## config.mk

```make
export PLATFORM = ihp-sg13g2
export DESIGN_NAME = ramp_scan_sequencer
export DESIGN_NICKNAME = d
export VERILOG_FILES = /design/src/rtl/ramp_scan_sequencer.sv
export SDC_FILE = /design/constraint.sdc
export NUM_CORES = 1
export LEC_CHECK = 0
export BUFFER_PORTS_ARGS = -buffer_cell sg13g2_buf_2
export CORE_MARGIN = 20
export CORE_UTILIZATION = 49
export DETAILED_ROUTE_END_ITERATION = 8
export PLACE_DENSITY = 0.88
export SLEW_MARGIN = 20
export SYNTH_ARGS = -nofsm -noshare
export SYNTH_HDL_FRONTEND = slang
export SYNTH_SLANG_ARGS = --single-unit
export TNS_END_PERCENT = 30
```

## constraint.sdc

```tcl
create_clock -name clk -period 1.8 [get_ports clk]
set_input_delay 0.18 -clock clk [delete_from_list [all_inputs] [get_ports clk]]
set_output_delay 0.18 -clock clk [all_outputs]
set_load 0.005 [all_outputs]
```

## src/rtl/ramp_scan_sequencer.sv

```systemverilog
// Deskew tap-scan sequencer: steps each enabled lane's delay tap across a range and reports error-counter snapshots.
// Defining RAMP_SCAN_BEST_TAP_EN adds per-lane tracking of the longest clean tap run (eye centre).
module ramp_scan_sequencer #(
    parameter int NLANES = 8,
    parameter int TAP_W  = 5,
    localparam int LW    = (NLANES > 1) ? $clog2(NLANES) : 1
) (
    input  logic              clk,
    input  logic              rst_n,
    input  logic              start_i,
    input  logic              abort_i,
    input  logic [NLANES-1:0] lane_mask_i,
    input  logic [TAP_W-1:0]  tap_first_i,
    input  logic [TAP_W-1:0]  tap_last_i,
    input  logic [15:0]       settle_len_i,
    input  logic [31:0]       dwell_len_i,
    input  logic [63:0]       err_in_i,
    input  logic [63:0]       ok_in_i,
    input  logic              res_ready_i,
    output logic              busy_o,
    output logic              done_o,
    output logic [LW-1:0]     lane_sel_o,
    output logic [TAP_W-1:0]  tap_val_o,
    output logic              tap_load_o,
    output logic              cnt_rst_o,
    output logic              res_valid_o,
    output logic [LW-1:0]     res_lane_o,
    output logic [TAP_W-1:0]  res_tap_o,
    output logic [63:0]       res_err_o,
    output logic [63:0]       res_ok_o,
    output logic              best_valid_o,
    output logic [LW-1:0]     best_lane_o,
    output logic [TAP_W-1:0]  best_tap_o,
    output logic [TAP_W:0]    best_len_o
);

    typedef enum logic [3:0] {
        IDLE, SELECT, LOAD, SETTLE, CLEAR, DWELL, CAPTURE, REPORT, DONE
    } state_t;

    state_t            state_q, state_d;
    logic              busy_q, busy_d;
    logic [NLANES-1:0] mask_q, mask_d;
    logic [TAP_W-1:0]  first_q, first_d, last_q, last_d, tap_q, tap_d;
    logic [15:0]       settle_q, settle_d;
    logic [31:0]       dwell_q, dwell_d, cnt_q, cnt_d;
    logic [LW-1:0]     lane_q, lane_d, next_lane;
    logic [LW:0]       idx_q, idx_d;
    logic [63:0]       err_q, err_d, ok_q, ok_d;
    logic              found;
    logic              xfer;
    logic              last_tap;

    assign xfer     = (state_q == REPORT) && res_ready_i;
    assign last_tap = !(tap_q < last_q);

    // Lowest enabled lane at or above the resume index; the downward loop lets the lowest match win.
    always_comb begin
        found     = 1'b0;
        next_lane = '0;
        for (int i = NLANES - 1; i >= 0; i--) begin
            if (mask_q[i] && (i >= int'(idx_q))) begin
                found     = 1'b1;
                next_lane = LW'(i);
            end
        end
    end

    always_comb begin
        // NOTE: every next-state signal takes its hold value first, so no branch can infer a latch.
        state_d  = state_q;
        mask_d   = mask_q;
        first_d  = first_q;
        last_d   = last_q;
        settle_d = settle_q;
        dwell_d  = dwell_q;
        idx_d    = idx_q;
        lane_d   = lane_q;
        tap_d    = tap_q;
        cnt_d    = cnt_q;
        err_d    = err_q;
        ok_d     = ok_q;
        unique case (state_q)
            IDLE: if (start_i && !abort_i) begin
                mask_d   = lane_mask_i;
                first_d  = tap_first_i;
                last_d   = tap_last_i;
                settle_d = settle_len_i;
                dwell_d  = dwell_len_i;
                idx_d    = '0;
                state_d  = SELECT;
            end
            SELECT: if (!found || (first_q > last_q)) begin
                state_d = DONE;
            end else begin
                lane_d  = next_lane;
                tap_d   = first_q;
                state_d = LOAD;
            end
            LOAD: if (settle_q == '0) begin
                state_d = CLEAR;
            end else begin
                cnt_d   = {16'd0, settle_q} - 32'd1;
                state_d = SETTLE;
            end
            SETTLE: if (cnt_q == '0) state_d = CLEAR; else cnt_d = cnt_q - 32'd1;
            CLEAR: if (dwell_q == '0) begin
                state_d = CAPTURE;
            end else begin
                cnt_d   = dwell_q - 32'd1;
                state_d = DWELL;
            end
            DWELL: if (cnt_q == '0) state_d = CAPTURE; else cnt_d = cnt_q - 32'd1;
            CAPTURE: begin
                err_d   = err_in_i;
                ok_d    = ok_in_i;
                state_d = REPORT;
            end
            REPORT: if (xfer) begin
                if (!last_tap) begin
                    tap_d   = tap_q + 1'b1;
                    state_d = LOAD;
                end else begin
                    idx_d   = {1'b0, lane_q} + 1'b1;
                    state_d = SELECT;
                end
            end
            DONE:    state_d = IDLE;
            default: state_d = IDLE;
        endcase
        if (abort_i && (state_q != IDLE)) state_d = IDLE;
        // Steering and result registers read zero whenever the sequencer is idle.
        if (state_d == IDLE) begin
            lane_d = '0;
            tap_d  = '0;
            cnt_d  = '0;
            err_d  = '0;
            ok_d   = '0;
        end
        busy_d = (state_q != IDLE) && !abort_i;
    end

    always_ff @(posedge clk or negedge rst_n) begin
        if (!rst_n) begin
            state_q  <= IDLE;
            busy_q   <= 1'b0;
            mask_q   <= '0;
            first_q  <= '0;
            last_q   <= '0;
            settle_q <= '0;
            dwell_q  <= '0;
            idx_q    <= '0;
            lane_q   <= '0;
            tap_q    <= '0;
            cnt_q    <= '0;
            err_q    <= '0;
            ok_q     <= '0;
        end else begin
            state_q  <= state_d;
            busy_q   <= busy_d;
            mask_q   <= mask_d;
            first_q  <= first_d;
            last_q   <= last_d;
            settle_q <= settle_d;
            dwell_q  <= dwell_d;
            idx_q    <= idx_d;
            lane_q   <= lane_d;
            tap_q    <= tap_d;
            cnt_q    <= cnt_d;
            err_q    <= err_d;
            ok_q     <= ok_d;
        end
    end

    assign busy_o      = busy_q;
    assign done_o      = (state_q == DONE);
    assign lane_sel_o  = lane_q;
    assign tap_val_o   = tap_q;
    assign tap_load_o  = (state_q == LOAD);
    assign cnt_rst_o   = (state_q == CLEAR);
    assign res_valid_o = (state_q == REPORT);
    assign res_lane_o  = lane_q;
    assign res_tap_o   = tap_q;
    assign res_err_o   = err_q;
    assign res_ok_o    = ok_q;

`ifdef RAMP_SCAN_BEST_TAP_EN
    logic [TAP_W:0]   run_len_q, run_len_d, top_len_q, top_len_d, cur_len, blen_q, blen_d;
    logic [TAP_W-1:0] run_start_q, run_start_d, top_start_q, top_start_d, cur_start, btap_q, btap_d;
    logic [LW-1:0]    blane_q, blane_d;
    logic             bvalid_q, bvalid_d;

    always_comb begin
        run_len_d   = run_len_q;
        run_start_d = run_start_q;
        top_len_d   = top_len_q;
        top_start_d = top_start_q;
        blane_d     = blane_q;
        btap_d      = btap_q;
        blen_d      = blen_q;
        bvalid_d    = 1'b0;
        cur_len     = '0;
        cur_start   = tap_q;
        if (err_q == '0) begin
            cur_len   = run_len_q + 1'b1;
            cur_start = (run_len_q == '0) ? tap_q : run_start_q;
        end
        if (state_q == SELECT) begin
            run_len_d   = '0;
            run_start_d = '0;
            top_len_d   = '0;
            top_start_d = '0;
        end else if (xfer) begin
            run_len_d   = cur_len;
            run_start_d = cur_start;
            // Strictly longer only, so a tie keeps the earlier run.
            if (cur_len > top_len_q) begin
                top_len_d   = cur_len;
                top_start_d = cur_start;
            end
            if (last_tap) begin
                bvalid_d = 1'b1;
                blane_d  = lane_q;
                blen_d   = top_len_d;
                btap_d   = (top_len_d == '0) ? '0 : top_start_d + TAP_W'((top_len_d - 1'b1) >> 1);
            end
        end
        if (state_d == IDLE) begin
            bvalid_d = 1'b0;
            blane_d  = '0;
            btap_d   = '0;
            blen_d   = '0;
        end
    end

    always_ff @(posedge clk or negedge rst_n) begin
        if (!rst_n) begin
            run_len_q   <= '0;
            run_start_q <= '0;
            top_len_q   <= '0;
            top_start_q <= '0;
            blane_q     <= '0;
            btap_q      <= '0;
            blen_q      <= '0;
            bvalid_q    <= 1'b0;
        end else begin
            run_len_q   <= run_len_d;
            run_start_q <= run_start_d;
            top_len_q   <= top_len_d;
            top_start_q <= top_start_d;
            blane_q     <= blane_d;
            btap_q      <= btap_d;
            blen_q      <= blen_d;
            bvalid_q    <= bvalid_d;
        end
    end

    assign best_valid_o = bvalid_q;
    assign best_lane_o  = blane_q;
    assign best_tap_o   = btap_q;
    assign best_len_o   = blen_q;
`else
    assign best_valid_o = 1'b0;
    assign best_lane_o  = '0;
    assign best_tap_o   = '0;
    assign best_len_o   = '0;
`endif

endmodule

```

; ---- Yosys cells after proc, flatten, opt, wreduce, memory -nomap -nowiden
; Cells that the tools add are included.
[word_totals]
reg_bits = 243
input_bits = 199
output_inout_bits = 164
elab_cells = 125
[classes]
add_sub_neg = 5
magnitude_cmp = 10
eq_ne = 18
muxes = 47
n_reduce_logical = 32
[ops]
columns = op, n
row1 = two-way mux 64 bit, 4
row2 = two-way mux 32 bit, 4
row3 = case mux 32 bit (3 select lines), 1
row4 = logical NOT 32 bit, 2
row5 = subtractor 32 x 1 -> 32 bit (second input constant), 2
row6 = two-way mux 3 bit, 12
row7 = two-way mux 4 bit, 9
row8 = case mux 4 bit (8 select lines), 1
row9 = two-way mux 5 bit, 4
row10 = subtractor 16 x 1 -> 17 bit (second input constant), 1
row11 = == test 4 x 3 -> 1 bit (second input constant), 4
row12 = >= comparator 3 x 4 -> 1 bit (first input constant), 4
row13 = logical NOT 16 bit, 1
row14 = logical AND 1 bit, 12
row15 = AND reduction 4 bit, 3
row16 = case mux 5 bit (2 select lines), 1
row17 = != test 3 x 2 -> 1 bit (second input constant), 3
row18 = == test 4 x 2 -> 1 bit (second input constant), 2
row19 = >= comparator 1 x 4 -> 1 bit (first input constant), 2
row20 = >= comparator 2 x 4 -> 1 bit (first input constant), 2
row21 = logical NOT 4 bit, 2
row22 = two-way mux 1 bit, 8
row23 = case mux 4 bit (2 select lines), 1
row24 = nonzero test 4 bit, 2
row25 = 17 further kinds, 25

; ---- Logic depth before layout (Yosys ltp)
; Gate-level depths: netlist of the first run.
[logic_depth]
ltp_word = 18
ltp_mapped = 15
mapped_depth_nobuf = 9

; ---- Worst setup path after synthesis of the first run
; No wires, ideal clock.
[synth_timing]
path_type = reg2reg
from = register cnt_q[0]
to = register cnt_q[31]
setup_time_ps = 123
arrival_ps = 1622
required_time_ps = 1677
slack_ps = 55
stages_incl_launch_ff = 15
path_buffers = 6
synth_period_minus_slack_ps = 1745
cell_sequence = dfrbpq_1 buf_8 or3_1 or3_1 or4_1 nand2_1 nand3_1 buf_4 o21ai_1 buf_4 and2_1 buf_8 buf_16 buf_16 a21oi_2
[synth_via]
elab_chain_cells = 7
elab_cells_between_ends = 15
cone_classes = add/sub (1) / eq/ne (3) / mux (7) / reduce/logical (4)
[synth_lines]
columns = element, line_no
row1 = from (decl), 46  ; logic [31:0] dwell_q, dwell_d, cnt_q, cnt_d;
row2 = from (signal assigned), 169  ; cnt_q <= cnt_d;
row3 = branches (longest 7 deep; another with subtractor 32 x 1 -> 32 bit), -
; Parallel ways; which one is timed is not known. The select of a mux whose other input is x is not followed.
; A chain may end at the register's enable or synchronous reset.

; ---- Final worst setup path of the first run
[layout_timing]
from = register cnt_q[17]
to = register ok_q[62], in the netlist res_ok_o[62]
[layout_via]
elab_chain_cells = 6
elab_cells_between_ends = 8
cone_classes = mux (5) / reduce/logical (3)
[layout_lines]
columns = element, line_no
row1 = logical NOT 32 bit *, "106, 113"
row2 = two-way mux 4 bit (on tied branches), "113, 106"
row3 = case mux 4 bit (8 select lines) *, 83  ; unique case (state_q)
row4 = two-way mux 4 bit *, 131  ; if (abort_i && (state_q != IDLE)) state_d = IDLE;
row5 = logical NOT 4 bit *, 133  ; if (state_d == IDLE) begin
row6 = two-way mux 64 bit / nonzero test 2 bit (equally long branches), -
row7 = to (signal assigned), 171  ; ok_q <= ok_d;
row8 = to (decl), 49  ; logic [63:0] err_q, err_d, ok_q, ok_d;
; Every way passes the cells marked *; elsewhere a longest branch is shown, timed or not.

==> results of run 1 <==
-- cells by family after synthesis --
group | share of synthesized area (%)
multiplexers | 7.36
buffers and inverters | 7.91
other | 0.0306
flip-flops | 50.3
AO/OA/AOI/OAI | 13.5
XOR/XNOR | 2.02
AND/OR/NAND/NOR | 19.0
-- critical path, stage by stage, from the launching register on --
cell and delay [ns]:
dfrbpq_2 0.19, nor4_2 0.17, nand4_1 0.18, buf_2 0.13, or3_1 0.13, a221oi_1 0.17, a21oi_2 0.11, nor4_2 0.19
and2_2 0.20, buf_16 0.11, buf_8 0.09, buf_8 0.09, a21oi_2 0.03
-- layout make-up --
cell class / instances / share of cell area, %
clock buffer: 42 / 5.76
inverter: 27 / 0.501
sequential: 243 / 40.1
multi-input combinational: 948 / 33.6
timing repair buffer: 615 / 19.6
tie: 15 / 0.367
-- per-stage QoR --
stage | utilization (%) | total power [mW] | instance area (sq um) | TNS [ns] | hold WS, ns
final | 62.8 | 21.8 | 29700 | -11.03 | 0.0572
after global routing | 62.8 | 22.6 | 29700 | -17.86 | 0.0169
after CTS | 62.0 | 21.0 | 29300 | -0.0287 | 0.0320
after detailed placement | 58.1 | 16.1 | 27500 | -5.54 | 0.285
after global placement | 58.1 | 15.8 | 27500 | -2.39 | 0.280
after floorplan | - | 14.6 | 23800 | 0 | 0.236
-- repair_timing --
action | 4_1_cts | 5_1_grt
gates cloned | 0 | 0
resized for setup | 18 | 34
endpoints found under the setup margin | 146 | 177
pin swaps | 8 | 10
setup buffers | 7 | 13
-- cell usage in the layout (no fill, tap or decap), types with 16 or more instances in the layout --
cell type  netlist  final
buf_2           17    371
nand2_1        304    304
dfrbpq_1       243    240
buf_1           58    208
a21oi_2        100    111
mux2_1          96     96
nor2_1          76     76
a21oi_1         84     73
o21ai_1         49     49
buf_16          12     40
buf_8            6     33
nor3_1          32     30
inv_1           26     26
nor2b_1         19     19
a22oi_1         17     17
xnor2_1         17     17
nand2b_1        16     16
xor2_1          16     16
-- how the worst max path moves through the flow --
stage	startpoint	to	slack, ns	cells after the start
4_1_cts	cnt_q[7]$_DFFE_PN0P_	cnt_q[17]$_DFFE_PN0P_	-0.01	11
3_5_place_dp	cnt_q[10]$_DFFE_PN0P_	res_err_o[55]$_DFFE_PN0P_	-0.09	12
3_3_place_gp	cnt_q[10]$_DFFE_PN0P_	res_err_o[62]$_DFFE_PN0P_	-0.06	12
2_1_floorplan	cnt_q[0]$_DFFE_PN0P_	cnt_q[31]$_DFFE_PN0P_	0.06	14
6_report	cnt_q[17]$_DFFE_PN0P_	res_ok_o[62]$_DFFE_PN0P_	-0.11	12
5_1_grt	cnt_q[17]$_DFFE_PN0P_	cnt_q[17]$_DFFE_PN0P_	-0.15	11
-- registers in the layout (all words and copies together), names as in the netlist --
| register | cells |
|---|---|
| idx_q | 4 |
| mask_q | 8 |
| dwell_q | 32 |
| res_tap_o | 5 |
| first_q | 5 |
| settle_q | 16 |
| busy_o | 1 |
| cnt_q | 32 |
| lane_sel_o | 3 |
| res_err_o | 64 |
| last_q | 5 |
| state_q | 4 |
| res_ok_o | 64 |
-- power groups by stage --
| stage | Combinational, mW | Sequential (mW) | Clock (mW) |
|---|---|---|---|
| final | 7.86 | 9.27 | 4.63 |
| after global routing | 8.37 | 9.35 | 4.84 |
| after CTS | 7.13 | 9.26 | 4.66 |
| after detailed placement | 6.76 | 9.31 | 0 |
| after global placement | 6.58 | 9.26 | 0 |
| after floorplan | 5.44 | 9.15 | 0 |
-- routing by layer --
| layer | routed length, um | up-vias |
|---|---|---|
| Metal1 | - | 5812 |
| Metal2 | 32100 | 5651 |
| Metal3 | 24600 | 515 |
| Metal4 | 3000 | 4 |
| Metal5 | 14 | - |
==> flow_results.org, run 1 <==
** Run status
- Result of the run :: complete, but fails checks
- Failing checks :: setup timing

** Timing
- In the post-route analysis, the smallest setup slack over all paths is -0.106 ns.
- Post-route fraction of the period consumed by the critical path :: 106%
- Max-fanout violation count :: 0
- Setup violations remaining at the end of the flow were counted as 160.
- Fmax achieved :: 525 MHz
- Minimum clock period after layout :: 1.91 ns
- Measured against its own limit, the worst slew margin works out to 89.1%.
- Clock skew on the completed layout was measured at 0.00799 ns.
- At the pin with the least slew margin, the transition time is 0.273 ns.
- Setup repair after global routing missed its margin :: yes
- Final Max Slew Viols :: 0
- Final hold vios :: 0

** Pwr
- Total internal power :: 15.7 mW
- Power dissipated by switching net loads :: 6.02 mW
- Of the total power, the share spent switching nets is 27.7%.
- Gate power share :: 36.1%
- The share of total power dissipated in sequential elements is 42.6%.
- Power spread over the standard cell area amounts to 733 nW/um^2.
- VDD sags by at most 10.3 mV.
- The analysis attributes to cell leakage a power of 1340 nW.
- The clock network burns 21.3% of the power.

** Clock tree
- Number of clock sinks seen by CTS :: 243
- No sink is reached through more buffers than the 3 on the longest clock path.
- After clock tree synthesis, the flow added hold-fix buffers numbering 0.
- Clock-pin slew was measured on the worst setup and hold paths at 0.03 ns.
- Count of H-tree levels built during CTS :: 3
- Clock latency of the later-clocked register in the worst-skew pair :: 0.29 ns
- TritonCTS clock tree :: done
- In this run, CTS created clock tree buffers numbering 40.
- Buffer cell driving the clock tree root :: buf_8

** Yosys
- Sequential-to-total area share from yosys stat :: 50.3%
- The commonest cells after synthesis are 304 x nand2_1, 243 x dfrbpq_1, 100 x a21oi_2.
- A synthesized cell averages 17.6 sq um.
- Top cells by area in the synthesized netlist :: dfrbpq_1 50%, nand2_1 9.3%, mux2_1 7.4%
- The number of different library cells used by synthesis comes to 39.
- Cell area after synthesis :: 23700 sq um
- In this run, synthesis produced a sequential element count of 243.
- Biggest area consumer among synthesized cells :: dfrbpq_1
- Dominant cell by count in the synthesized netlist :: nand2_1
- For this run, the number of Yosys warnings is 1.
- Dominant register cell in the synthesized netlist :: dfrbpq_1
- Counting every instance in the synthesized netlist gives 1344.
- Portion of synthesized cell area occupied by the leading cell type :: 50.3%

** Worst setup path
- For the worst setup path, the data required time is 1.97 ns.
- Cell count of the worst reg-to-reg path :: 12
- Setup slack on the worst reg-to-reg path comes out at -0.11 ns.
- Highest fanout seen on the critical path :: 8
- The worst setup path is launched from a flip-flop.
- Data arrival at the endpoint of the critical path :: 2.08 ns
- In this run the critical register-to-register path is launched from cnt_q[17]$_DFFE_PN0P_.
- Setup Crit Path Kind :: reg2reg
- The worst setup path is captured at a flip-flop.
- R2R Path End :: res_ok_o[62]$_DFFE_PN0P_

** Finish
- Number of antenna diodes :: 0
- Relative to the synthesized area, the layout overhead comes to 25.4%.
- Share of layout cells above drive strength 1 :: 30.7%
- Number of non-filler instances in the completed layout :: 1890
- In the final layout, flip-flops and latches occupy 11900 sq um.
- Total number of nets in the final design :: 2089
- Fill cells :: 2235
- The multi-input combinational cells in the finished layout cover a total of 9980 sq um.

** Global route
- Global routing used 16.4% of the available Metal3 tracks.
- The number of antenna violations at the first check in global routing was 0.
- After global routing, the most crowded layer is Metal2.
- Global routing consumed, on the Metal4 layer, 0.191% of the routing resources.
- Global-route wire length before repair :: 88.5 mm
- Remaining global-route overflow :: 0
- Entering global routing, the biggest net connects 9 pins.
- Global routing consumed, over all layers together, 11.1% of the routing resources.
- GR Util Metal2 :: 29.3%
- The number of global-route vias before repair is 11900.

** Placement
- Including well taps, the total number of placed cells is 1828.
- Port buffer count :: 347
- Last weighted congestion value of the routability-driven placer :: 0.613
- Pre-CTS setup slack :: -0.0916 ns
- Final HPWL DP :: 47.5 mm

** Route
- Remaining antenna violation count :: 0
- The first TritonRoute pass finished after 4 iterations.
- Dividing the detail-routed wire length by the instance count gives 31.6 um.
- DRC violation total after the first TritonRoute iteration :: 939
- Sum of routed wire length over all layers :: 59.8 mm
- After detailed routing, the number of remaining DRC violations is 0.
- DR vias/cell :: 6.34
- Routed vias :: 12000

** Hold path
- In this run the most critical hold path is launched from err_in_i[58].
- For hold timing, the worst endpoint is res_err_o[58]$_DFFE_PN0P_.
- Worst Hold Path Cells :: 3
- Hold WC Path Type :: in2reg

** Floorplan
- In this run the count of I/O pins placed on the die edge is 363.
- Height of the die :: 260 um
- Overall die width :: 260 um
- Area of the die :: 67500 sq um
- The total area inside the core boundary comes to 47300 sq um.
- Row generation in the floorplan step produced 57 rows.
- The flow inserted 0 tap cells.
- Once the floorplan was initialized, standard cells occupied 50.1% of the core.

** Run
- The tool flagged a number of max-cap violations equal to 0.
(Power assumes the default switching activity.)
==> run 2, diff against run 1 <==
MAX_ROUTING_LAYER = Metal4   (was default)
==> run 2 against run 1 <==
Effect of this change:
- the flow still finishes with violations (setup timing)
- fmax increased by 1.8%
- largest power group unchanged
- flip-flop and latch count did not move
- combinational power rose by 3.8%
==> flow_results.org, run 2 (synthesis results as in run 1) <==
** Clock tree
- The maximum buffer depth of the clock tree is 3 (unchanged).
- Clock latency of the later-clocked register in the worst-skew pair :: 0.29 ns (about the same)
- TritonCTS built the clock tree.
- The total number of clock tree sinks came to 243 (unchanged).
- The clock-pin slew reported for the worst setup and hold paths after clock tree synthesis is 0.02 ns (about the same).
- The number of buffers inserted for hold repair after clock tree synthesis came to 0 (unchanged).
- The number of buffers created by CTS was 40 (unchanged).
- The depth of the CTS H-tree came to 3 (unchanged).
- Buffer cell driving the clock tree root :: buf_8

** Route
- Residual DRC count :: 0 (unchanged)
- Metal3 Wirelength :: 24.8 mm (+0.82%)
- The total iterations of the first detailed-routing run came to 4 (unchanged).
- The violation count after the first detailed-routing iteration came to 979 (+4.3%).
- The count of antenna-violating nets left after detailed routing was 0 (unchanged).
- The per-cell via count in the routed design came to 6.37 (+0.47%).
- The via count of the routed design was 12000 (+0.53%).
- The total routed wire length on the Metal2 layer is 32.1 mm (-0.21%).
- Sum of routed wire length over all layers :: 60.0 mm (+0.32%)
- Wirelength per Cell :: 31.7 um (+0.26%)
- The total length of routed Metal4 wires was 3.06 mm (+2.3%).

** Worst setup path
- STA classifies the critical path endpoint as a flip-flop.
- Walking the worst path, the cells encountered are nor4_2 -> nand4_1 -> buf_2 -> or3_1 -> a221oi_1 -> a21oi_2 -> nor4_2 -> and2_2 -> buf_16 -> buf_8 -> buf_8 -> a21oi_2.
- Slowest cell on the critical path :: dfrbpq_2
- Highest fanout seen on the critical path :: 8 (unchanged)
- Type of origin of the critical path :: flip-flop
- Setup Crit Path Kind :: reg2reg
- The delay of the slowest cell on the worst path is 0.19 ns (about the same).
- The data required time of the critical path was 1.97 ns (about the same).
- Data arrival at the endpoint of the critical path :: 2.04 ns (-0.04 ns)

** Floorplan
- Tap cell instance count :: 0 (unchanged)
- Std-Cell Rows :: 57 (unchanged)
- The die width is 260 um (unchanged).
- Initial Utilization :: 50.1% (unchanged)
- Height of the die :: 260 um (unchanged)
- IO Count :: 363 (unchanged)
- The die area is 67500 sq um (unchanged).
- The area of the core came to 47300 sq um (unchanged).

** Placement
- Port buffer count :: 347 (unchanged)
- Final HPWL DP :: 47.5 mm (unchanged)
- The routability-driven placement congestion ratio came to 0.771 (+26%).
- The number of placed instances with taps included came to 1828 (unchanged).

** Timing
- Fmax achieved :: 534 MHz (+1.8%)
- Final Worst Setup Slack :: -0.0711 ns (+0.0344 ns)
- Setup repair after global routing missed its margin :: yes
- The transition at the pin with the smallest max-transition slack came to 0.258 ns (-0.0147 ns).
- Relative slew slack :: 89.7% (+0.59 points)
- Minimum clock period after layout :: 1.87 ns (-0.0344 ns)
- Number of setup violations in the final report :: 148 (-7.5%)
- Hold Slack :: 0.0587 ns (+0.00150 ns)
- Final Max Slew Viols :: 0 (unchanged)
- The max-fanout violation count came to 0 (unchanged).
- The final cycle utilization of the critical path is 104% (-1.9 points).
- The final hold violation count was 0 (unchanged).
- The clock skew was 0.00487 ns (-0.00312 ns).

** Global route
- Antenna violations before repair :: 0 (unchanged)
- The final global-route overflow total was 0 (unchanged).
- Global-route wire length before repair :: 88.7 mm (+0.33%)
- The maximum number of pins on one net before global-route repair came to 9 (unchanged).
- Overall fraction of global-route tracks in use :: 15.4% (+4.3 points)
- Vias in the first global route :: 12000 (+0.52%)

** Finish
- The net total in the final layout came to 2090 (+0.048%).
- Most frequent cells in the layout :: 373 x buf_2, 304 x nand2_1, 241 x dfrbpq_1, 207 x buf_1, 115 x a21oi_2
- The antenna diode count is 0 (unchanged).
- Synthesis-to-layout area growth :: 25.9%
- Share of layout cells above drive strength 1 :: 30.9% (+0.25 points)
- The final cell count without fillers is 1891 (+0.053%).
- The library cell used most frequently in the layout, excluding fill and tap cells, is buf_2.

** Pwr
- The maximum resistive drop on vdd was 10.8 mV (+5.5%).
- Power Density :: 740 nW/um^2 (+0.96%)
- Leakage :: 1340 nW (-0.28%)

** Run
- Max-Cap Viols :: 0 (unchanged)

** Hold path
- The path class of the tightest hold or removal check is in2reg.

** Run status
- Result of the run :: complete, but fails checks
- Failing checks :: setup timing
[run 2: cell types whose count changed in the layout (fill, tap and decap cells not counted), sizes merged]
cell | before | now
buf | 657 | 658
[run 2: final timing paths]
kind | start | to | slack, ns | depth (start not counted)
worst max-delay path | cnt_q[7]$_DFFE_PN0P_ | res_err_o[31]$_DFFE_PN0P_ | -0.07 | 12
max in group asynchronous | rst_n | res_ok_o[5]$_DFFE_PN0P_ | 0.95 | 4
worst min-delay path | err_in_i[58] | res_err_o[58]$_DFFE_PN0P_ | 0.06 | 3
worst max register to register | cnt_q[7]$_DFFE_PN0P_ | res_err_o[31]$_DFFE_PN0P_ | -0.07 | 12
min in group asynchronous | rst_n | res_ok_o[35]$_DFFE_PN0P_ | 0.35 | 3
worst min register to register | res_ok_o[4]$_DFFE_PN0P_ | res_ok_o[4]$_DFFE_PN0P_ | 0.29 | 2
[run 2: timing repair]
item,4_1_cts,5_1_grt
setup buffers,7,14
gates cloned,0,0
endpoints found under the setup margin,146,179
gates resized for setup,18,42
pin swaps,8,9
[run 2: per-layer routing]
metal | up-vias | global-route usage (%) | share of wire (%)
Metal5 | - | - | 0
Metal4 | 0 | 0.229 | 5.1
Metal3 | 517 | 16.3 | 41
Metal2 | 5715 | 29.4 | 53
Metal1 | 5813 | - | -
[run 2: cell type report]
class	instances	area (sq um)
Fill cell	2224	17400
Sequential cell	243	11900
Multi-Input combinational cell	948	10000
Timing Repair Buffer	616	5940
Clock buffer	42	1710
Inverter	27	149
Tie cell	15	109
[run 2: power breakdown]
group	switching (mW)	internal (mW)	total, mW
Combinational	3.93	4.23	8.16
Clock	1.61	3.03	4.64
Sequential	0.550	8.71	9.26
[run 2: metrics by stage]
step / TNS [ns] / setup WS [ns] / power (mW) / instance area [sq um] / utilization (%)
floorplan: 0 / 0.0550 / 14.6 / 23800 / -
detailed placement: -5.54 / -0.0916 / 16.1 / 27500 / 58.1
finish: -6.74 / -0.0711 / 22.1 / 29800 / 63.1
global placement: -2.39 / -0.0644 / 15.8 / 27500 / 58.1
global route: -18.88 / -0.148 / 22.9 / 29800 / 63.1
CTS: -0.0287 / -0.0101 / 21.0 / 29300 / 62.0
[run 2: critical path, delay by kind of cell (launching register included)]
kind / cells / cell delay, ns
AO/OA/AOI/OAI: 3 / 0.31
flip-flops: 1 / 0.19
buffers and inverters: 4 / 0.40
AND/OR/NAND/NOR: 5 / 0.82
==> run 3, diff against run 2 <==
--- a/config.mk
+++ b/config.mk
@@ -8,7 +8,9 @@
 export BUFFER_PORTS_ARGS = -buffer_cell sg13g2_buf_2
+export CAP_MARGIN = 10
 export CORE_MARGIN = 20
-export CORE_UTILIZATION = 49
+export CORE_UTILIZATION = 50
+export CTS_BUF_LIST = sg13g2_buf_2 sg13g2_buf_4 sg13g2_buf_8
 export DETAILED_ROUTE_END_ITERATION = 8
 export MAX_ROUTING_LAYER = Metal4
-export PLACE_DENSITY = 0.88
+export PLACE_DENSITY = 0.9
 export SLEW_MARGIN = 20
==> constraint.sdc (replaced) <==
create_clock -name clk -period 1.8 [get_ports clk]
set_input_delay 0.09 -clock clk [delete_from_list [all_inputs] [get_ports clk]]
set_output_delay 0.09 -clock clk [all_outputs]
set_load 0.005 [all_outputs]
==> run 3 against run 2 <==
Effect of this change:
- the run still ends with setup timing unresolved
- final area grew 7.2%
- clock power down 33%
- fmax down 3.5%
- first-iteration DRC count grew 35%
- die area decreased by 1.7%
- non-clock buffer count increased by 194
- critical path type unchanged
- largest power group unchanged
- wire length grew 19%
- clock skew grew 0.0092 ns
- largest cell class unchanged
- register-to-register slack got worse by 0.07 ns
==> flow_results.org, run 3 (synthesis results as in run 1) <==
** Worst setup path
- The delay of the slowest cell on the worst path was 0.21 ns (+0.02 ns).
- Among cell families on the critical path, the largest total delay comes from simple AND/OR/NAND/NOR gates.
- Type of origin of the critical path :: flip-flop
- Number of buffers and inverters on the critical path :: 4 (unchanged)
- Data arrival at the endpoint of the critical path :: 2.09 ns (+0.05 ns)
- Walking the worst path, the cells encountered are nor4_2 -> nand4_1 -> buf_2 -> or4_1 -> nand2_1 -> nand3_1 -> o21ai_1 -> and2_2 -> buf_1 -> buf_8 -> buf_4 -> nor3_1.
- The critical path is of the reg2reg type.
- Highest fanout seen on the critical path :: 8 (unchanged)
- The data required time of the critical path was 1.96 ns (about the same).
- STA classifies the critical path endpoint as a flip-flop.
- Slowest cell on the critical path :: or4_1

** Route
- Wirelength per Cell :: 34.4 um (+8.4%)
- Residual DRC count :: 0 (unchanged)
- The total iterations of the first detailed-routing run was 5 (+1).
- The detailed-routed wire length on Metal3 is 26.8 mm (+7.7%).
- The per-cell via count in the routed design is 6.61 (+3.8%).
- The total length of routed Metal4 wires is 7.52 mm (+150%).
- DRC violation total after the first TritonRoute iteration :: 1324 (+35%)
- Routed vias :: 13800 (+14%)
- Sum of routed wire length over all layers :: 71.6 mm (+19%)
- Metal2 routed wirelength after detailed routing :: 37.4 mm (+17%)
- Remaining antenna violation count :: 0 (unchanged)

** Finish
- Fill cells :: 1870 (-16%)
- The proportion of layout cells with a drive suffix above 1 is 28.0% (-3.0 points).
- Leaving out fill and tap cells, the most frequent cell in the layout is buf_2.
- The antenna diode count came to 0 (unchanged).
- Area of all sequential standard cells :: 11900 sq um (about the same)
- The summed area of non-filler cells in the final layout came to 32000 sq um (+7.2%).
- Leaving out fill and tap cells, the most frequent cells in the layout are 370 x buf_2, 303 x nand2_1, 238 x dfrbpq_1, 226 x buf_1, 169 x dlygate4sd3_1.
- The area of the multi-input gates is 9940 sq um (-0.60%).
- Compared with the post-synthesis result, the final layout area differs by 35.0%.
- The net total in the final layout was 2284 (+9.3%).
- The final cell count without fillers was 2085 (+10%).
- Final cell utilization of the core :: 69.4% (+6.3 points)

** Clock tree
- The tree is rooted in a buf_8.
- The number of buffers created by CTS is 40 (unchanged).
- The depth of the CTS H-tree came to 3 (unchanged).
- Clock transition at the registers of the reported paths :: 0.03 ns (about the same)
- Number of clock sinks seen by CTS :: 243 (unchanged)
- TritonCTS clock tree :: done
- The maximum buffer depth of the clock tree is 3 (unchanged).
- The clock latency reported for the late side of the worst-skew pair is 0.28 ns (about the same).

** Global route
- Overall fraction of global-route tracks in use :: 18.6% (+3.3 points)
- The number of global-route vias before repair was 13200 (+10%).
- Global-route wire length before repair :: 103 mm (+16%)
- Maximum number of pins on one net before global-route repair :: 9 (unchanged)
- Antenna violations before repair :: 0 (unchanged)
- The final global-route overflow total is 0 (unchanged).

** Run
- The total of max-cap violations came to 0 (unchanged).

** Placement
- Placed inst area :: 27700 sq um (+0.98%)
- The number of placed instances with taps included was 1854 (+1.4%).
- The port buffer count came to 347 (unchanged).
- The pre-CTS setup slack came to -0.253 ns (-0.161 ns).
- The total half-perimeter wirelength after legalization and detailed placement is 48.0 mm (+1.2%).
- The routability-driven placement congestion ratio came to 0.767 (-0.48%).

** Floorplan
- Overall die width :: 258 um (-0.85%)
- The number of core rows was 56 (-1.8%).
- Initial Utilization :: 51.5% (+1.3 points)
- Area of the die :: 66400 sq um (-1.7%)
- Placeable core area :: 46000 sq um (-2.6%)
- Tap cell instance count :: 0 (unchanged)
- Height of the die :: 258 um (-0.85%)
- IO Count :: 363 (unchanged)

** Timing
- The final period demand of the worst path was 1.94 ns (+0.0681 ns).
- Slew at the pin closest to its max-slew limit :: 0.304 ns (+0.0460 ns)
- The final number of max-transition violations came to 0 (unchanged).
- Relative slew slack :: 87.9% (-1.8 points)
- The final cycle utilization of the critical path is 108% (+3.8 points).
- Final hold vios :: 0 (unchanged)
- Final Worst Setup Slack :: -0.139 ns (-0.0681 ns)
- Setup repair after global routing could not meet its margin everywhere.
- The post-route worst hold slack is 0.0129 ns (-0.0458 ns).
- The setup-violating endpoint count in the final report is 166 (+12%).
- Worst setup skew after layout :: 0.0141 ns (+0.00920 ns)
- Max-fanout violation count :: 0 (unchanged)
- Final TNS setup :: -14.41 ns (-7.68 ns)
- Fmax achieved :: 516 MHz (-3.5%)

** Pwr
- Total internal power :: 14.8 mW (-7.1%)
- Power Density :: 656 nW/um^2 (-11%)
- Leakage :: 1190 nW (-11%)
- The part of the power in combinational logic was 41.1% (+4.1 points).
- Clock network power share :: 14.8% (-6.2 points)
- The total power after layout is 21.0 mW (-4.9%).
- Sw frac :: 29.3% (+1.7 points)
- The maximum resistive drop on vdd was 9.74 mV (-10%).
- Part of the power in registers :: 44.0% (+2.0 points)
- Power dissipated by switching net loads :: 6.15 mW (+0.96%)

** Run status
- Result of the run :: complete, but fails checks
- Failing checks :: setup timing

** Hold path
- Hold WC Path Type :: in2reg
-- run 3: cell count changes in the layout (fill, tap and decap cells not counted), sizes merged --
| cell | before | now |
|---|---|---|
| dlygate4sd3 | 0 | 169 |
| buf | 658 | 682 |
| inv | 27 | 28 |
-- run 3: final timing paths --
check                      depth (start not counted)                 startpoint                   endpoint  slack [ns]
hold reg to reg                                    2  res_err_o[54]$_DFFE_PN0P_  res_err_o[54]$_DFFE_PN0P_        0.29
setup / recovery                                  12      cnt_q[18]$_DFFE_PN0P_       cnt_q[0]$_DFFE_PN0P_       -0.14
hold / removal                                     2              tap_last_i[4]      last_q[4]$_DFFE_PN0P_        0.01
max in group asynchronous                          4                      rst_n  res_err_o[46]$_DFFE_PN0P_        1.01
setup reg to reg                                  12      cnt_q[18]$_DFFE_PN0P_       cnt_q[0]$_DFFE_PN0P_       -0.14
min in group asynchronous                          2                      rst_n  lane_sel_o[0]$_DFFE_PN0P_        0.16
-- run 3: what timing repair did --
action,4_1_cts,5_1_grt
pin swaps,9,18
setup endpoints to repair,144,211
gates resized for setup,30,30
hold buffers,152,17
endpoints found under the hold margin,152,17
setup buffers,11,11
-- run 3: layout make-up --
cell class / instances / area share, %
Tie cell: 15 / 0.341
Multi-Input combinational cell: 948 / 31.1
Timing Repair Buffer: 810 / 27.7
Inverter: 27 / 0.466
Clock inverter: 1 / 0.0341
Clock buffer: 41 / 3.03
Sequential cell: 243 / 37.3
-- run 3: routing by layer --
metal | up-vias | global-route usage, % | share of wire, %
Metal1 | 6204 | - | -
Metal2 | 6566 | 36.9 | 52
Metal3 | 1012 | 17.8 | 37
Metal4 | 0 | 1.48 | 10
Metal5 | - | - | 0
-- run 3: worst reg2reg max path: cells and delay by family (launching register included) --
kind,cells,stage delay (ns)
AND/OR/NAND/NOR,7,1.03
buffers and inverters,4,0.43
flip-flops,1,0.19
AO/OA/AOI/OAI,1,0.17
-- run 3: power groups by stage --
stage	sequential, mW	combinational [mW]	clock [mW]
after floorplan	9.15	5.44	0
after global placement	9.22	6.89	0
after detailed placement	9.27	7.13	0
after CTS	9.20	7.97	3.08
after global routing	9.32	9.16	3.30
final	9.24	8.63	3.11
